This run uses the IHP SG13G2 PDK with a modified .lib file. The gates' delay, capacitance and power values were changed, so the results differ from those of the original IHP SG13G2. The other PDK files (.lef, .gds, wire RC) are unchanged.

--- src/rtl/rv_mem_arbiter.sv ---
// rtl/rv_mem_arbiter.sv - fetch/load-store arbiter for one shared single-port synchronous-read memory
module rv_mem_arbiter #(
  parameter int MEM_AW      = 12,
  parameter int MAX_DSTREAK = 4
) (
  input  logic              clk,
  input  logic              rst_n,
  input  logic              if_req_i,
  input  logic [31:0]       if_addr_i,
  output logic              if_gnt_o,
  output logic              if_rvalid_o,
  output logic [31:0]       if_rdata_o,
  input  logic              d_req_i,
  input  logic              d_we_i,
  input  logic [3:0]        d_be_i,
  input  logic [31:0]       d_addr_i,
  input  logic [31:0]       d_wdata_i,
  output logic              d_gnt_o,
  output logic              d_rvalid_o,
  output logic [31:0]       d_rdata_o,
  output logic              mem_en_o,
  output logic              mem_we_o,
  output logic [3:0]        mem_be_o,
  output logic [MEM_AW-1:0] mem_addr_o,
  output logic [31:0]       mem_wdata_o,
  input  logic [31:0]       mem_rdata_i
);

  typedef enum logic [1:0] {
    OWN_NONE = 2'd0,
    OWN_IF   = 2'd1,
    OWN_D_RD = 2'd2,
    OWN_D_WR = 2'd3
  } owner_t;

  localparam logic [3:0] L_MAX_STREAK = 4'(MAX_DSTREAK);

  owner_t            r_owner;
  logic              r_if_rvalid;
  logic              r_d_rvalid;
  logic [3:0]        r_streak;

  logic              w_force_if;
  logic              w_if_gnt;
  logic              w_d_gnt;
  logic              w_any_gnt;
  logic              w_d_write;
  logic [MEM_AW-1:0] w_if_word;
  logic [MEM_AW-1:0] w_d_word;
  logic              w_unused_addr_bits;

  // Data normally wins; fetch is forced once data has won MAX_DSTREAK times in a row against it.
  // Grants are held off entirely during reset so nothing reaches the memory.
  assign w_force_if = if_req_i && (r_streak == L_MAX_STREAK);
  assign w_d_gnt    = rst_n && d_req_i && !w_force_if;
  assign w_if_gnt   = rst_n && if_req_i && !w_d_gnt;
  assign w_any_gnt  = w_if_gnt || w_d_gnt;
  assign w_d_write  = w_d_gnt && d_we_i;

  assign if_gnt_o = w_if_gnt;
  assign d_gnt_o  = w_d_gnt;

  // Word index only; byte offset and bits above the array size are dropped, so addresses wrap.
  assign w_if_word = if_addr_i[MEM_AW+1:2];
  assign w_d_word  = d_addr_i[MEM_AW+1:2];
  assign w_unused_addr_bits = ^{if_addr_i[31:MEM_AW+2], if_addr_i[1:0],
                                d_addr_i[31:MEM_AW+2], d_addr_i[1:0]};

  assign mem_en_o    = w_any_gnt;
  assign mem_we_o    = w_d_write;
  assign mem_be_o    = w_d_write ? d_be_i : (w_any_gnt ? 4'hF : 4'h0);
  assign mem_addr_o  = w_d_gnt ? w_d_word : (w_if_gnt ? w_if_word : '0);
  assign mem_wdata_o = w_any_gnt ? d_wdata_i : 32'h0;

  // Count data wins while fetch waits; any fetch win or idle fetch port resets the count.
  always_ff @(posedge clk) begin
    if (!rst_n) begin
      r_streak <= 4'd0;
    end else if (!if_req_i || w_if_gnt) begin
      r_streak <= 4'd0;
    end else if (w_d_gnt && (r_streak != L_MAX_STREAK)) begin
      r_streak <= r_streak + 4'd1;
    end
  end

  // Response owner FSM: remembers who was granted so next cycle's read data goes back to them.
  always_ff @(posedge clk) begin
    if (!rst_n) begin
      r_owner     <= OWN_NONE;
      r_if_rvalid <= 1'b0;
      r_d_rvalid  <= 1'b0;
    end else begin
      r_if_rvalid <= w_if_gnt;
      r_d_rvalid  <= w_d_gnt;
      if (w_if_gnt) begin
        r_owner <= OWN_IF;
      end else if (w_d_gnt) begin
        r_owner <= d_we_i ? OWN_D_WR : OWN_D_RD;
      end else begin
        r_owner <= OWN_NONE;
      end
    end
  end

  assign if_rvalid_o = r_if_rvalid;
  assign d_rvalid_o  = r_d_rvalid;

  // Read data is steered straight from the memory; write responses and idle cycles read as zero.
  assign if_rdata_o = (r_owner == OWN_IF)   ? mem_rdata_i : 32'h0;
  assign d_rdata_o  = (r_owner == OWN_D_RD) ? mem_rdata_i : 32'h0;

endmodule

--- config.mk ---
export PLATFORM = ihp-sg13g2
export DESIGN_NAME = rv_mem_arbiter
export DESIGN_NICKNAME = d
export VERILOG_FILES = /design/src/rtl/rv_mem_arbiter.sv
export SDC_FILE = /design/constraint.sdc
export NUM_CORES = 1
export LEC_CHECK = 0
export BUFFER_PORTS_ARGS = -buffer_cell sg13g2_buf_4
export CORE_AREA = 20 20 104 107
export DETAILED_ROUTE_END_ITERATION = 6
export DIE_AREA = 0 0 124 127
export LIB_FILES = /design/modified/sg13g2_stdcell_typ_1p20V_25C.lib
export PLACE_DENSITY_LB_ADDON = 0.15
export RECOVER_POWER = 50
export SLEW_MARGIN = 5
export SYNTH_ARGS = -nofsm -noshare
export SYNTH_HDL_FRONTEND = slang
export SYNTH_SLANG_ARGS = --single-unit
--- constraint.sdc ---
create_clock -name clk -period 2 [get_ports clk]
set_input_delay 0.4 -clock clk [delete_from_list [all_inputs] [get_ports clk]]
set_output_delay 0.4 -clock clk [all_outputs]
set_load 0.03 [all_outputs]
--- ihp-sg13g2_excerpts/config.mk ---
# Excerpt of ihp-sg13g2/config.mk
# The design's config.mk overrides what is set with ?=.
export DONT_USE_CELLS += \
sg13g2_lgcp_1 \
sg13g2_sighold \
sg13g2_slgcp_1 \
sg13g2_dfrbp_2
export IO_PLACER_V ?= Metal2
export IO_PLACER_H ?= Metal3
export CORE_MARGIN ?= 17.5
export PLACE_DENSITY ?= 0.65
export MIN_ROUTING_LAYER    ?= Metal2
export MAX_ROUTING_LAYER    ?= Metal5
--- ihp-sg13g2_excerpts/tech.lef ---
# Excerpt of ihp-sg13g2/lef/sg13g2_tech.lef
LAYER Metal1
  TYPE ROUTING ;
  DIRECTION HORIZONTAL ;
  PITCH 0.42 ;
  WIDTH 0.16 ;
END Metal1
LAYER Metal2
  TYPE ROUTING ;
  DIRECTION VERTICAL ;
  PITCH 0.48 ;
  WIDTH 0.20 ;
END Metal2
LAYER Metal3
  TYPE ROUTING ;
  DIRECTION HORIZONTAL ;
  PITCH 0.42 ;
  WIDTH 0.20 ;
END Metal3
LAYER Metal4
  TYPE ROUTING ;
  DIRECTION VERTICAL ;
  PITCH 0.48 ;
  WIDTH 0.20 ;
END Metal4
LAYER Metal5
  TYPE ROUTING ;
  DIRECTION HORIZONTAL ;
  PITCH 0.42 ;
  WIDTH 0.20 ;
END Metal5
# Excerpt of ihp-sg13g2/lef/sg13g2_stdcell.lef
SITE CoreSite
  CLASS CORE ;
  SIZE 0.48 BY 3.78 ;
END CoreSite
--- ihp-sg13g2_excerpts/setRC.tcl ---
# Excerpt of ihp-sg13g2/setRC.tcl
# Resistance in kohm and capacitance in pF, per um of wire. Final timing uses extracted values instead.
set_layer_rc -layer Metal2 -resistance 2.53519E-03 -capacitance 1.69121E-04
set_layer_rc -layer Metal3 -resistance 1.54329E-03 -capacitance 1.82832E-04
set_layer_rc -layer Metal4 -resistance 6.31424E-04 -capacitance 1.66454E-04
set_layer_rc -layer Metal5 -resistance 6.84051E-04 -capacitance 8.57431E-05
set_wire_rc -signal -resistance 2.07259E-03 -capacitance 1.73072E-04
set_wire_rc -clock -resistance 2.48603E-03 -capacitance 1.44812E-04
--- ihp-sg13g2_excerpts/modified/cells.lib ---
/* Modified .lib (not the original IHP SG13G2 values) */
/* Excerpt of the modified library that the flow read. Cells: for some kinds of gate, the type with
   the most total area after synthesis (run 1). It also covers part of the worst setup path after
   synthesis (run 1). Some of that path's arcs have their delay table, with only the index points
   near the path's slews and loads. The other tables are samples, cut to their first index points.
   Other cells, attributes and tables are omitted. */
/* /design/modified/sg13g2_stdcell_typ_1p20V_25C.lib (modified) */
library (sg13g2_stdcell_typ_1p20V_25C) {
  delay_model : table_lookup;
  capacitive_load_unit (1,pf);
  leakage_power_unit : "1pW";
  time_unit : "1ns";
  voltage_unit : "1V";
  input_threshold_pct_fall : 50;
  input_threshold_pct_rise : 50;
  nom_voltage : 1.2;
  output_threshold_pct_fall : 50;
  output_threshold_pct_rise : 50;
  slew_lower_threshold_pct_fall : 20;
  slew_lower_threshold_pct_rise : 20;
  slew_upper_threshold_pct_fall : 80;
  slew_upper_threshold_pct_rise : 80;
  power_lut_template (POWER_7x7ds1) {
    variable_1 : input_transition_time;
    variable_2 : total_output_net_capacitance;
  }
  lu_table_template (TIMING_DELAY_7x7ds1) {
    variable_1 : input_net_transition;
    variable_2 : total_output_net_capacitance;
  }
  power_lut_template (passive_POWER_7x1ds1) {
    variable_1 : input_transition_time;
  }
  cell (sg13g2_a21oi_1) {
    area : 9.072;
    cell_leakage_power : 58.3833;
    pin (Y) {
      direction : "output";
      function : "!((A1*A2)+B1)";
      timing () {
        related_pin : "A1";
        timing_sense : negative_unate;
        timing_type : combinational;
        cell_rise (TIMING_DELAY_7x7ds1) {
          index_1 ("0.0186, 0.0966");
          index_2 ("0.001, 0.0234");
          values ( \
            "0.0605142, 0.230527", \
            "0.0937157, 0.272399" \
          );
        }
      }
    }
    pin (A1) {
      direction : "input";
      capacitance : 0.00337559;
      rise_capacitance : 0.00334423;
      fall_capacitance : 0.00340695;
    }
    pin (A2) {
      direction : "input";
      capacitance : 0.00341543;
      rise_capacitance : 0.00346732;
      fall_capacitance : 0.00336354;
    }
    pin (B1) {
      direction : "input";
      capacitance : 0.00322368;
      rise_capacitance : 0.00330266;
      fall_capacitance : 0.00314472;
    }
  }
  cell (sg13g2_and2_1) {
    area : 9.072;
    cell_leakage_power : 104.584;
    pin (X) {
      direction : "output";
      function : "(A*B)";
      timing () {
        related_pin : "B";
        timing_sense : positive_unate;
        timing_type : combinational;
        cell_rise (TIMING_DELAY_7x7ds1) {
          index_1 ("0.174, 0.3294, 0.6408");
          index_2 ("0.0234, 0.039");
          values ( \
            "0.191753, 0.235019", \
            "0.224352, 0.267541", \
            "0.273226, 0.315953" \
          );
        }
      }
      internal_power () {
        related_pin : "B";
        rise_power (POWER_7x7ds1) {
          index_1 ("0.0186, 0.0966, 0.174");
          index_2 ("0.001, 0.0234");
          values ( \
            "0.00675434, 0.00710222", \
            "0.00654124, 0.00685266", \
            "0.00650242, 0.00676201" \
          );
        }
      }
    }
    pin (A) {
      direction : "input";
      capacitance : 0.00203405;
      rise_capacitance : 0.0020355;
      fall_capacitance : 0.00203259;
    }
    pin (B) {
      direction : "input";
      capacitance : 0.0020289;
      rise_capacitance : 0.0020716;
      fall_capacitance : 0.00198619;
    }
  }
  cell (sg13g2_buf_1) {
    area : 7.2576;
    cell_leakage_power : 48.5395;
    pin (X) {
      direction : "output";
      function : "A";
      timing () {
        related_pin : "A";
        timing_sense : positive_unate;
        timing_type : combinational;
        cell_rise (TIMING_DELAY_7x7ds1) {
          index_1 ("0.0186, 0.0966, 0.174, 0.3294");
          index_2 ("0.039, 0.0648");
          values ( \
            "0.201792, 0.29314", \
            "0.244951, 0.336156", \
            "0.272216, 0.363574", \
            "0.312656, 0.403602" \
          );
        }
      }
    }
    pin (A) {
      direction : "input";
      capacitance : 0.00205968;
      rise_capacitance : 0.00208638;
      fall_capacitance : 0.00203299;
    }
  }
  cell (sg13g2_dfrbpq_1) {
    area : 48.9888;
    cell_leakage_power : 418.623;
    pin (Q) {
      direction : "output";
      function : "IQ";
      timing () {
        related_pin : "CLK";
        timing_sense : non_unate;
        timing_type : rising_edge;
        cell_rise (TIMING_DELAY_7x7ds1) {
          index_1 ("0.0186, 0.0966");
          index_2 ("0.001, 0.0234, 0.039");
          values ( \
            "0.140681, 0.1994, 0.238385", \
            "0.174495, 0.233732, 0.272821" \
          );
        }
      }
    }
    pin (CLK) {
      direction : "input";
      capacitance : 0.00329592;
      rise_capacitance : 0.00353353;
      fall_capacitance : 0.00301871;
      internal_power () {
        rise_power (passive_POWER_7x1ds1) {
          index_1 ("0.0186, 0.0966, 0.174");
          values ( \
            "0.0101631, 0.00980766, 0.00983195" \
          );
        }
      }
    }
    pin (D) {
      direction : "input";
      capacitance : 0.00168935;
      rise_capacitance : 0.00167734;
      fall_capacitance : 0.00170137;
    }
    pin (RESET_B) {
      direction : "input";
      capacitance : 0.00605313;
      rise_capacitance : 0.00606494;
      fall_capacitance : 0.00604327;
    }
    ff (IQ,IQN) {
      clear : "RESET_B'";
      clocked_on : "CLK";
      next_state : "D";
    }
  }
  cell (sg13g2_inv_1) {
    area : 5.4432;
    cell_leakage_power : 32.7617;
    pin (Y) {
      direction : "output";
      function : "!(A)";
      timing () {
        related_pin : "A";
        timing_sense : negative_unate;
        timing_type : combinational;
        cell_fall (TIMING_DELAY_7x7ds1) {
          index_1 ("0.0186, 0.0966");
          index_2 ("0.0234, 0.039, 0.0648");
          values ( \
            "0.0620475, 0.0916829, 0.140632", \
            "0.101351, 0.133715, 0.183748" \
          );
        }
      }
    }
    pin (A) {
      direction : "input";
      capacitance : 0.00312552;
      rise_capacitance : 0.00318193;
      fall_capacitance : 0.00306912;
    }
  }
  cell (sg13g2_nand3_1) {
    area : 9.072;
    cell_leakage_power : 66.2604;
    pin (Y) {
      direction : "output";
      function : "!(A*B*C)";
      timing () {
        related_pin : "A";
        timing_sense : negative_unate;
        timing_type : combinational;
        cell_rise (TIMING_DELAY_7x7ds1) {
          index_1 ("0.0186, 0.0966");
          index_2 ("0.001, 0.0234, 0.039");
          values ( \
            "0.0256186, 0.0893872, 0.132626", \
            "0.0492942, 0.132368, 0.176997" \
          );
        }
      }
      internal_power () {
        related_pin : "C";
        rise_power (POWER_7x7ds1) {
          index_1 ("0.0186, 0.0966, 0.174");
          index_2 ("0.001, 0.0234");
          values ( \
            "0.00260777, 0.00262099", \
            "0.00237236, 0.00250268", \
            "0.00243877, 0.00244014" \
          );
        }
      }
    }
    pin (A) {
      direction : "input";
      capacitance : 0.00285097;
      rise_capacitance : 0.00288658;
      fall_capacitance : 0.00281536;
    }
    pin (B) {
      direction : "input";
      capacitance : 0.0029794;
      rise_capacitance : 0.00308376;
      fall_capacitance : 0.00287503;
    }
    pin (C) {
      direction : "input";
      capacitance : 0.00294938;
      rise_capacitance : 0.00306925;
      fall_capacitance : 0.00282951;
    }
  }
  cell (sg13g2_nor2_1) {
    area : 7.2576;
    cell_leakage_power : 53.9003;
    pin (Y) {
      direction : "output";
      function : "!(A+B)";
      timing () {
        related_pin : "A";
        timing_sense : negative_unate;
        timing_type : combinational;
        cell_rise (TIMING_DELAY_7x7ds1) {
          index_1 ("0.0186, 0.0966");
          index_2 ("0.001, 0.0234");
          values ( \
            "0.0335583, 0.138334", \
            "0.0524885, 0.163232" \
          );
        }
      }
    }
    pin (A) {
      direction : "input";
      capacitance : 0.00264539;
      rise_capacitance : 0.0026206;
      fall_capacitance : 0.00267019;
    }
    pin (B) {
      direction : "input";
      capacitance : 0.00253958;
      rise_capacitance : 0.00260371;
      fall_capacitance : 0.00247545;
    }
  }
  cell (sg13g2_o21ai_1) {
    area : 9.072;
    cell_leakage_power : 84.8488;
    pin (Y) {
      direction : "output";
      function : "!((A1+A2)*B1)";
      timing () {
        related_pin : "A1";
        timing_sense : negative_unate;
        timing_type : combinational;
        cell_rise (TIMING_DELAY_7x7ds1) {
          index_1 ("0.0186, 0.0966, 0.174");
          index_2 ("0.001, 0.0234");
          values ( \
            "0.0621626, 0.207973", \
            "0.0886739, 0.23811", \
            "0.105912, 0.263901" \
          );
        }
      }
    }
    pin (A1) {
      direction : "input";
      capacitance : 0.00343898;
      rise_capacitance : 0.00353346;
      fall_capacitance : 0.0033445;
    }
    pin (A2) {
      direction : "input";
      capacitance : 0.00340741;
      rise_capacitance : 0.00359809;
      fall_capacitance : 0.00321673;
    }
    pin (B1) {
      direction : "input";
      capacitance : 0.00327382;
      rise_capacitance : 0.00336561;
      fall_capacitance : 0.00318203;
    }
  }
  cell (sg13g2_or2_1) {
    area : 9.072;
    cell_leakage_power : 70.0859;
    pin (X) {
      direction : "output";
      function : "(A+B)";
      timing () {
        related_pin : "A";
        timing_sense : positive_unate;
        timing_type : combinational;
        cell_rise (TIMING_DELAY_7x7ds1) {
          index_1 ("0.0186, 0.0966, 0.174");
          index_2 ("0.001, 0.0234");
          values ( \
            "0.0755314, 0.163937", \
            "0.125331, 0.214438", \
            "0.157446, 0.247718" \
          );
        }
      }
    }
    pin (A) {
      direction : "input";
      capacitance : 0.00241938;
      rise_capacitance : 0.00241011;
      fall_capacitance : 0.00242863;
    }
    pin (B) {
      direction : "input";
      capacitance : 0.00225118;
      rise_capacitance : 0.00230198;
      fall_capacitance : 0.00220036;
    }
  }
  cell (sg13g2_tiehi) {
    area : 7.2576;
    cell_leakage_power : 29.6137;
    pin (L_HI) {
      direction : "output";
      function : "1";
    }
  }
  cell (sg13g2_xnor2_1) {
    area : 14.5152;
    cell_leakage_power : 148.023;
    pin (Y) {
      direction : "output";
      function : "!(A^B)";
      timing () {
        related_pin : "A";
        timing_sense : non_unate;
        timing_type : combinational;
        cell_rise (TIMING_DELAY_7x7ds1) {
          index_1 ("0.0186, 0.0966");
          index_2 ("0.001, 0.0234");
          values ( \
            "0.0446048, 0.15286", \
            "0.067189, 0.179238" \
          );
        }
      }
    }
    pin (A) {
      direction : "input";
      capacitance : 0.00460987;
      rise_capacitance : 0.00463708;
      fall_capacitance : 0.00458265;
    }
    pin (B) {
      direction : "input";
      capacitance : 0.00417241;
      rise_capacitance : 0.00418988;
      fall_capacitance : 0.00415495;
    }
  }
}
The following results are with the modified .lib, not the original.
Cells and area after synthesis (run 1), for the excerpt's cell types
{"lib_cell": "and2_1", "count": 98, "area_um2": 889.1}
{"lib_cell": "dfrbpq_1", "count": 8, "area_um2": 391.9}
{"lib_cell": "nand3_1", "count": 26, "area_um2": 235.9}
{"lib_cell": "a21oi_1", "count": 14, "area_um2": 127.0}
{"lib_cell": "buf_1", "count": 13, "area_um2": 94.3}
{"lib_cell": "nor2_1", "count": 10, "area_um2": 72.6}
{"lib_cell": "o21ai_1", "count": 2, "area_um2": 18.1}
{"lib_cell": "xnor2_1", "count": 1, "area_um2": 14.5}
{"lib_cell": "inv_1", "count": 2, "area_um2": 10.9}
{"lib_cell": "or2_1", "count": 1, "area_um2": 9.1}
{"lib_cell": "tiehi", "count": 1, "area_um2": 7.3}
{"lib_cell": "other types (10)", "count": 23, "area_um2": 304.6}
{"lib_cell": "all cells", "count": 199, "area_um2": 2175.3}

Worst setup path after synthesis (run 1), arc by arc
No wires, ideal clock.
{"block": "synth_path_start", "path_type": "input port to output port", "port_arrival_ns": 0.4000}
{"lib_cell": "inv_1", "pins": "A->Y", "edges": "rise->fall", "input_slew_ns": 0.0000, "fanout": 9, "output_load_pF": 0.0267, "arc_delay_ns": 0.0588}
{"lib_cell": "nor2_1", "pins": "A->Y", "edges": "fall->rise", "input_slew_ns": 0.0705, "fanout": 6, "output_load_pF": 0.0125, "arc_delay_ns": 0.1019}
{"lib_cell": "buf_1", "pins": "A->X", "edges": "rise->rise", "input_slew_ns": 0.0982, "fanout": 10, "output_load_pF": 0.0486, "arc_delay_ns": 0.2796}
{"lib_cell": "and2_1", "pins": "B->X", "edges": "rise->rise", "input_slew_ns": 0.2612, "fanout": 1, "output_load_pF": 0.0300, "arc_delay_ns": 0.2283}
{"block": "synth_path_end", "arrival_ns": 1.0686, "required_time_ns": 1.6000, "slack_ns": 0.5314}

The following results are with the modified .lib, not the original.
==> results of run 1 <==
==> how the worst max path moves through the flow <==
stage                      endpoint  depth (start not counted)  slack [ps]
floorplan           mem_wdata_o[12]                          4         530
global placement      mem_addr_o[6]                          6         330
detailed placement   mem_addr_o[11]                          6         310
CTS                  mem_addr_o[11]                          6          90
global route         mem_addr_o[11]                          6          20
finish               mem_addr_o[11]                          6         130
==> worst max-delay path: cells and delay by family, from the launching register on <==
family                 cells  cell delay [ps]
AO/OA/AOI/OAI              2              340
AND/OR/NAND/NOR            2              290
buffers and inverters      2              430
flip-flops                 1              210
==> power by group <==
| part | switching [mW] | internal, mW | total [mW] |
|---|---|---|---|
| Combinational | 0.203 | 0.196 | 0.399 |
| Clock | 0.0345 | 0.0541 | 0.0887 |
| Sequential | 0.00159 | 0.203 | 0.205 |
==> cell usage in the layout, fill, tap and decap left out <==
cell and instances:
sg13g2_a21oi_1 14, sg13g2_a22oi_1 5, sg13g2_and2_1 98, sg13g2_and3_1 4, sg13g2_buf_1 79, sg13g2_buf_2 2, sg13g2_buf_4 161, sg13g2_dfrbpq_1 8
sg13g2_inv_1 2, sg13g2_nand2b_1 5, sg13g2_nand3_1 26, sg13g2_nand4_1 1, sg13g2_nor2_1 10, sg13g2_nor2b_1 2, sg13g2_nor3_1 1, sg13g2_o21ai_1 2
sg13g2_or2_1 1, sg13g2_tiehi 8, sg13g2_xnor2_1 1, sg13g2_xor2_1 1
==> cells by family (layout without fill, tap and decap cells) <==
family | count (synthesis) | after routing | synth area share
compound gates | 21 | 21 | 0.0917
xor+xnor | 2 | 2 | 0.0133
buf+inv | 19 | 244 | 0.0951
flops | 8 | 8 | 0.180
other cells | 1 | 8 | 0.00334
simple gates | 148 | 148 | 0.616
==> repair_timing <==
action | 4_1_cts | 5_1_grt
resized for setup | 0 | 2
setup endpoints to repair | 0 | 9
hold buffers | 0 | 0
==> stage by stage <==
step | instance area [µm²] | cells | setup slack (ps) | hold WS, ps | utilization
final | 4960 | 431 | 126 | 300 | 0.714
after global routing | 4960 | 431 | 15.4 | 331 | 0.714
after CTS | 5360 | 431 | 94.4 | 303 | 0.772
after detailed placement | 5320 | 428 | 308 | 290 | 0.766
after global placement | 5320 | 428 | 328 | 281 | 0.766
after floorplan | 2230 | 206 | 531 | 267 | -
==> flip-flops by register name, indices dropped and copies added (netlist names) <==
register     flops
r_streak         4
r_owner          2
d_rvalid_o       1
if_rvalid_o      1
==> per-layer routing <==
metal / global-route usage / up-vias / wire length [µm]
Metal3: 0.172 / 19 / 5980
Metal1: - / 1103 / -
Metal5: 0 / - / 0
Metal2: 0.262 / 935 / 6440
Metal4: 0 / 0 / 109
==> final cells by class <==
type / count / area share
Clock buffer: 3 / 0.00878
Tie cell: 8 / 0.0117
Timing Repair Buffer: 239 / 0.582
Sequential cell: 8 / 0.0790
Multi-Input combinational cell: 171 / 0.317
Inverter: 2 / 0.00220
==> impl_summary.log, run 1 <==
INFO  metric dp_hpwl = 11600 µm
INFO  metric multi_input_comb_area = 1570 µm²
INFO  metric overall_die_height = 127 µm
INFO  metric core_region_area = 6950 µm²
INFO  metric fin_setup_tns = 0 ps
INFO  metric fin_worst_skew = 1.50 ps
INFO  metric peakVddDrop = 2.43 mV
INFO  metric finalMaxSlewViolations = 0
INFO  metric post_synth_main_area_contributors = sg13g2_and2_1, sg13g2_dfrbpq_1, sg13g2_nand3_1
INFO  metric required = 1600 ps
INFO  metric r2r-start = r_streak[1]$_SDFFE_PP0P_
INFO  metric crit_path_top_delay_cell = sg13g2_buf_2
INFO  metric period_minus_slack = 1870 ps
INFO  metric place.port_buffers = 214
INFO  metric antenna_cells_inserted = 0
INFO  metric grt_pass1_vias = 2061
INFO  metric area_delta_synth_final = 128%
INFO  metric num_io_pins = 255
INFO  metric clockBufferDepth = 2
INFO  metric netlist_top_cells_count = sg13g2_and2_1, sg13g2_nand3_1, sg13g2_a21oi_1
INFO  metric ff2ff_path_depth = 5
INFO  metric postRouteAntennaNets = 0
INFO  metric hold-path-endpoint = r_streak[3]$_SDFFE_PP0P_
INFO  metric drt_iter0_markers = 121
INFO  metric synth_top_cell_by_area = sg13g2_and2_1
INFO  metric number_of_max_fanout_violations_in_the_final_report = 0
INFO  metric netlist-cell-type-count = 21
INFO  metric nWellTaps = 0
INFO  metric post-layout-total-power = 0.692 mW
INFO  metric rsz0062_at_grt = false
INFO  metric grt_max_degree = 9
INFO  metric final.period_utilization = 0.937
INFO  metric antenna_violations_before_repair = 0
INFO  metric die-area = 15700 µm²
INFO  metric powerDensity = 140 nW/µm²
INFO  metric max_slew.worst_pin.slew = 240 ps
INFO  metric maxCapViolations = 0
INFO  metric num-fill-cells = 372
INFO  metric fmax = 534 MHz
INFO  metric post-route-drc-count = 0
INFO  metric setup_viol_count_final = 0
INFO  metric timing.hold.worst_path_depth = 2
INFO  metric worstPathMaxFanout = 8
INFO  metric cts_tree = built
INFO  metric num_vias = 2057
INFO  metric detailed_route_wl = 12500 µm
INFO  metric ff_latch_area = 392 µm²
INFO  metric cts_made_buffers = 3
INFO  metric syn-mean-instance-area = 10.9 µm²
INFO  metric cpPeakStageDelay = 240 ps
INFO  metric gp_congestion = 0.655
INFO  metric run_status = complete, no violations
INFO  metric critical_path.startpoint = r_streak[1]$_SDFFE_PP0P_
INFO  metric timing.setup.critical_path_class = flip-flop to primary output
INFO  metric cts.repair_timing.setup_buffer_count = 0
INFO  metric die_wd = 124 µm
INFO  metric drt_pre_antenna_iters = 4
INFO  metric gr-usage-all-layers = 0.105
INFO  metric clock_sinks = 8
INFO  metric max_slew_margin = 0.904
INFO  metric synth_top_area_share = 0.409
INFO  metric crit_arrival = 1470 ps
INFO  metric drive_above_1_share = 0.378
INFO  metric timing.reg2reg.setup_slack = 890 ps
INFO  metric summed_instance_area_of_the_synthesized_netlist = 2180 µm²
INFO  metric ys_seq_area_frac = 0.180
INFO  metric worst_r2r_endpoint = r_owner[0]$_SDFF_PN0_
INFO  metric layout.nets = 570
INFO  metric grt_pass1_wl = 17500 µm
INFO  metric initial_utilization = 0.313
INFO  metric htreeDepth = 1
INFO  metric cp-end-kind = primary output
INFO  metric grt.overflow.total = 0
INFO  metric final-hold-violation-count = 0
INFO  metric leakagePower = 89.1 nW
INFO  metric critical_path.startpoint_type = flip-flop
INFO  metric hold_class = flip-flop to flip-flop
INFO  metric floorplan.rows = 22
INFO  metric path_clk_slew = 40 ps
INFO  metric wl_per_cell = 29.1 µm
INFO  metric synth.yosys.warnings = 1
INFO  metric yosys_most_used_dff = sg13g2_dfrbpq_1
INFO  metric route.detailed.vias_per_inst = 4.77
INFO  metric cts_root_buffer = sg13g2_buf_4
INFO  metric syn-instance-count = 199
INFO  metric post-synth-top-count-cell = sg13g2_and2_1
INFO  metric hold_sp = r_streak[3]$_SDFFE_PP0P_
INFO  metric clk_latency = 210 ps
INFO  metric worstPathCellList = or2_1, o21ai_1, buf_2, nand3_1, a21oi_1, buf_4
INFO  metric synth.ff_latch_count = 8
Power figures use the tool's default switching activity.
==> run 2: changes to the inputs <==
==> constraint.sdc (replaced) <==
create_clock -name clk -period 2 [get_ports clk]
set_input_delay 0.3 -clock clk [delete_from_list [all_inputs] [get_ports clk]]
set_output_delay 0.3 -clock clk [all_outputs]
set_load 0.03 [all_outputs]
The following results are with the modified .lib, not the original.
==> run 2 against run 1 <==
  * Power up 0.56%
  * Combinational power about the same
  * Sequential cell count unchanged
  * Core utilization up 0.55 points
  * Count of clock-buffer cells in the layout unchanged
  * Via count about the same
  * Sequential power about the same
  * Worst hold slack worse by 22 ps
  * Clock power up 3.5%
  * Largest cell class unchanged
  * Largest power group unchanged
==> impl_summary.log, run 2 (synthesized netlist as in run 1, its figures left out) <==
INFO  metric run_status = complete, no violations
INFO  metric power.sequential.fraction = 0.294
INFO  metric pwr-share-comb = 0.574
INFO  metric post-layout-total-power = 0.696 mW
INFO  metric worstPathCellList = or2_1, o21ai_1, buf_1, buf_2, nand3_1, a21oi_1, buf_4
INFO  metric htreeDepth = 1
INFO  metric die-area = 15700 µm²
INFO  metric maxCapViolations = 0
INFO  metric die_wd = 124 µm
INFO  metric cts_made_buffers = 3
INFO  metric max_slew.worst_pin.slew = 223 ps
INFO  metric final.period_utilization = 0.850
INFO  metric postCtsHoldBufs = 0
INFO  metric clk_latency = 210 ps
INFO  metric gr-usage-all-layers = 0.106
INFO  metric cts_root_buffer = sg13g2_buf_4
INFO  metric cp-end-kind = primary output
INFO  metric worst-path-buf-inv = 3
INFO  metric drive_above_1_share = 0.376
INFO  metric leakagePower = 86.8 nW
INFO  metric multi_input_comb_area = 1570 µm²
INFO  metric dp_hpwl = 11800 µm
INFO  metric layout_top_registers = r_streak (4), r_owner (2)
INFO  metric r2r-start = r_streak[1]$_SDFFE_PP0P_
INFO  metric drt_iter0_markers = 141
INFO  metric hold_class = input pin to flip-flop
INFO  metric clock_sinks = 8
INFO  metric critical_path.top_delay_family = buffers and inverters
INFO  metric num-fill-cells = 386
INFO  metric clockPowerShare = 0.132
INFO  metric post-route-drc-count = 0
INFO  metric finalMaxSlewViolations = 0
INFO  metric final_cell_mix = sg13g2_buf_4, sg13g2_and2_1, sg13g2_buf_1, sg13g2_nand3_1, sg13g2_a21oi_1
INFO  metric crit_path_top_delay_cell = sg13g2_dfrbpq_1
INFO  metric wl_per_cell = 29.2 µm
INFO  metric area_delta_synth_final = 130%
INFO  metric core_region_area = 6950 µm²
INFO  metric hold_sp = rst_n
INFO  metric setup_ws = 300 ps
INFO  metric rsz0062_at_grt = false
INFO  metric setup_viol_count_final = 0
INFO  metric clockBufferDepth = 2
INFO  metric layout.nets = 575
INFO  metric timing.setup.critical_path_class = flip-flop to primary output
INFO  metric cpPeakStageDelay = 200 ps
INFO  metric period_minus_slack = 1700 ps
INFO  metric crit_arrival = 1400 ps
INFO  metric hold-path-endpoint = if_rvalid_o$_SDFF_PN0_
INFO  metric fin_setup_tns = 0 ps
INFO  metric grt_max_degree = 9
INFO  metric detailed_route_wl = 12700 µm
INFO  metric place.port_buffers = 214
INFO  metric worstPathMaxFanout = 5
INFO  metric worst_r2r_endpoint = if_rvalid_o$_SDFF_PN0_
INFO  metric fin_worst_skew = 0.707 ps
INFO  metric final-hold-violation-count = 0
INFO  metric grt_pass1_vias = 2018
INFO  metric num_vias = 2059
INFO  metric gp_congestion = 0.636
INFO  metric max_slew_margin = 0.911
INFO  metric peakVddDrop = 0.920 mV
INFO  metric overall_die_height = 127 µm
INFO  metric largest-register = r_streak
INFO  metric grt_pass1_wl = 17700 µm
INFO  metric powerDensity = 139 nW/µm²
INFO  metric timing.reg2reg.setup_slack = 920 ps
INFO  metric power.net_switching = 0.242 mW
INFO  metric mostFrequentLayoutCell = sg13g2_buf_4
INFO  metric path_clk_slew = 50 ps
INFO  metric cts_tree = built
INFO  metric power.internal = 0.454 mW
INFO  metric timing.hold.worst_path_depth = 2
INFO  metric place_worst_setup_slack = 287 ps
INFO  metric postRouteAntennaNets = 0
INFO  metric ff2ff_path_depth = 5
INFO  metric number_of_max_fanout_violations_in_the_final_report = 0
INFO  metric initial_utilization = 0.313
INFO  metric ff_latch_area = 392 µm²
INFO  metric grt.overflow.total = 0
INFO  metric drt_pre_antenna_iters = 4
INFO  metric fmax = 588 MHz
INFO  metric critical_path.startpoint_type = flip-flop
INFO  metric num_io_pins = 255
INFO  metric antenna_cells_inserted = 0
INFO  metric route.detailed.vias_per_inst = 4.72
INFO  metric layout.core_utilization = 0.719
INFO  metric antenna_violations_before_repair = 0
INFO  metric largest_reg_flops = 4
INFO  metric nWellTaps = 0
INFO  metric floorplan.rows = 22
INFO  metric required = 1700 ps
INFO  metric sw_frac_of_total = 0.348
==> run 2: cell types whose count changed in the layout (fill, tap and decap cells not counted) <==
cell,change
sg13g2_buf_1,+4
sg13g2_buf_2,+1
==> run 2: cell type report <==
| cell class | count | area share |
|---|---|---|
| repair buffers | 244 | 0.585 |
| clock buffers | 3 | 0.00871 |
| multi-input cells | 171 | 0.314 |
| flip-flops and latches | 8 | 0.0784 |
| tie cells | 8 | 0.0116 |
| inverters | 2 | 0.00218 |
==> run 2: repair_timing <==
item                                    CTS  global route
endpoints found under the setup margin    0             8
setup buffers                             0             4
resized for setup                         0             1
==> run 2: worst max path at each step <==
stage                     slack [ps]  cells after the start                startpoint             end
after CTS                         50                      6  r_streak[1]$_SDFFE_PP0P_   mem_addr_o[5]
after detailed placement         290                      6  r_streak[1]$_SDFFE_PP0P_   mem_addr_o[5]
after floorplan                  650                      6  r_streak[1]$_SDFFE_PP0P_  mem_addr_o[10]
after global placement           340                      6  r_streak[1]$_SDFFE_PP0P_   mem_addr_o[2]
final                            300                      7  r_streak[1]$_SDFFE_PP0P_  mem_addr_o[10]
after global routing             160                      7  r_streak[1]$_SDFFE_PP0P_   mem_addr_o[9]
==> run 2: per-layer routing <==
layer   routed length, µm  track usage
Metal5                  0            0
Metal4                141            0
Metal3               5970        0.171
Metal2               6610        0.266
==> run 2: power by group through the flow <==
stage               Clock, mW  Sequential [mW]  Combinational, mW
floorplan                   0            0.209              0.181
global placement            0            0.207              0.421
detailed placement          0            0.208              0.427
CTS                    0.0933            0.205              0.428
global route           0.0997            0.205              0.422
finish                 0.0918            0.205              0.399
==> run 2: metrics by stage <==
step	std cells	instance area, µm²	hold slack, ps
after floorplan	206	2230	267
after global placement	429	5330	280
after detailed placement	429	5330	287
after CTS	432	5370	272
after global routing	436	5000	280
final	436	5000	278
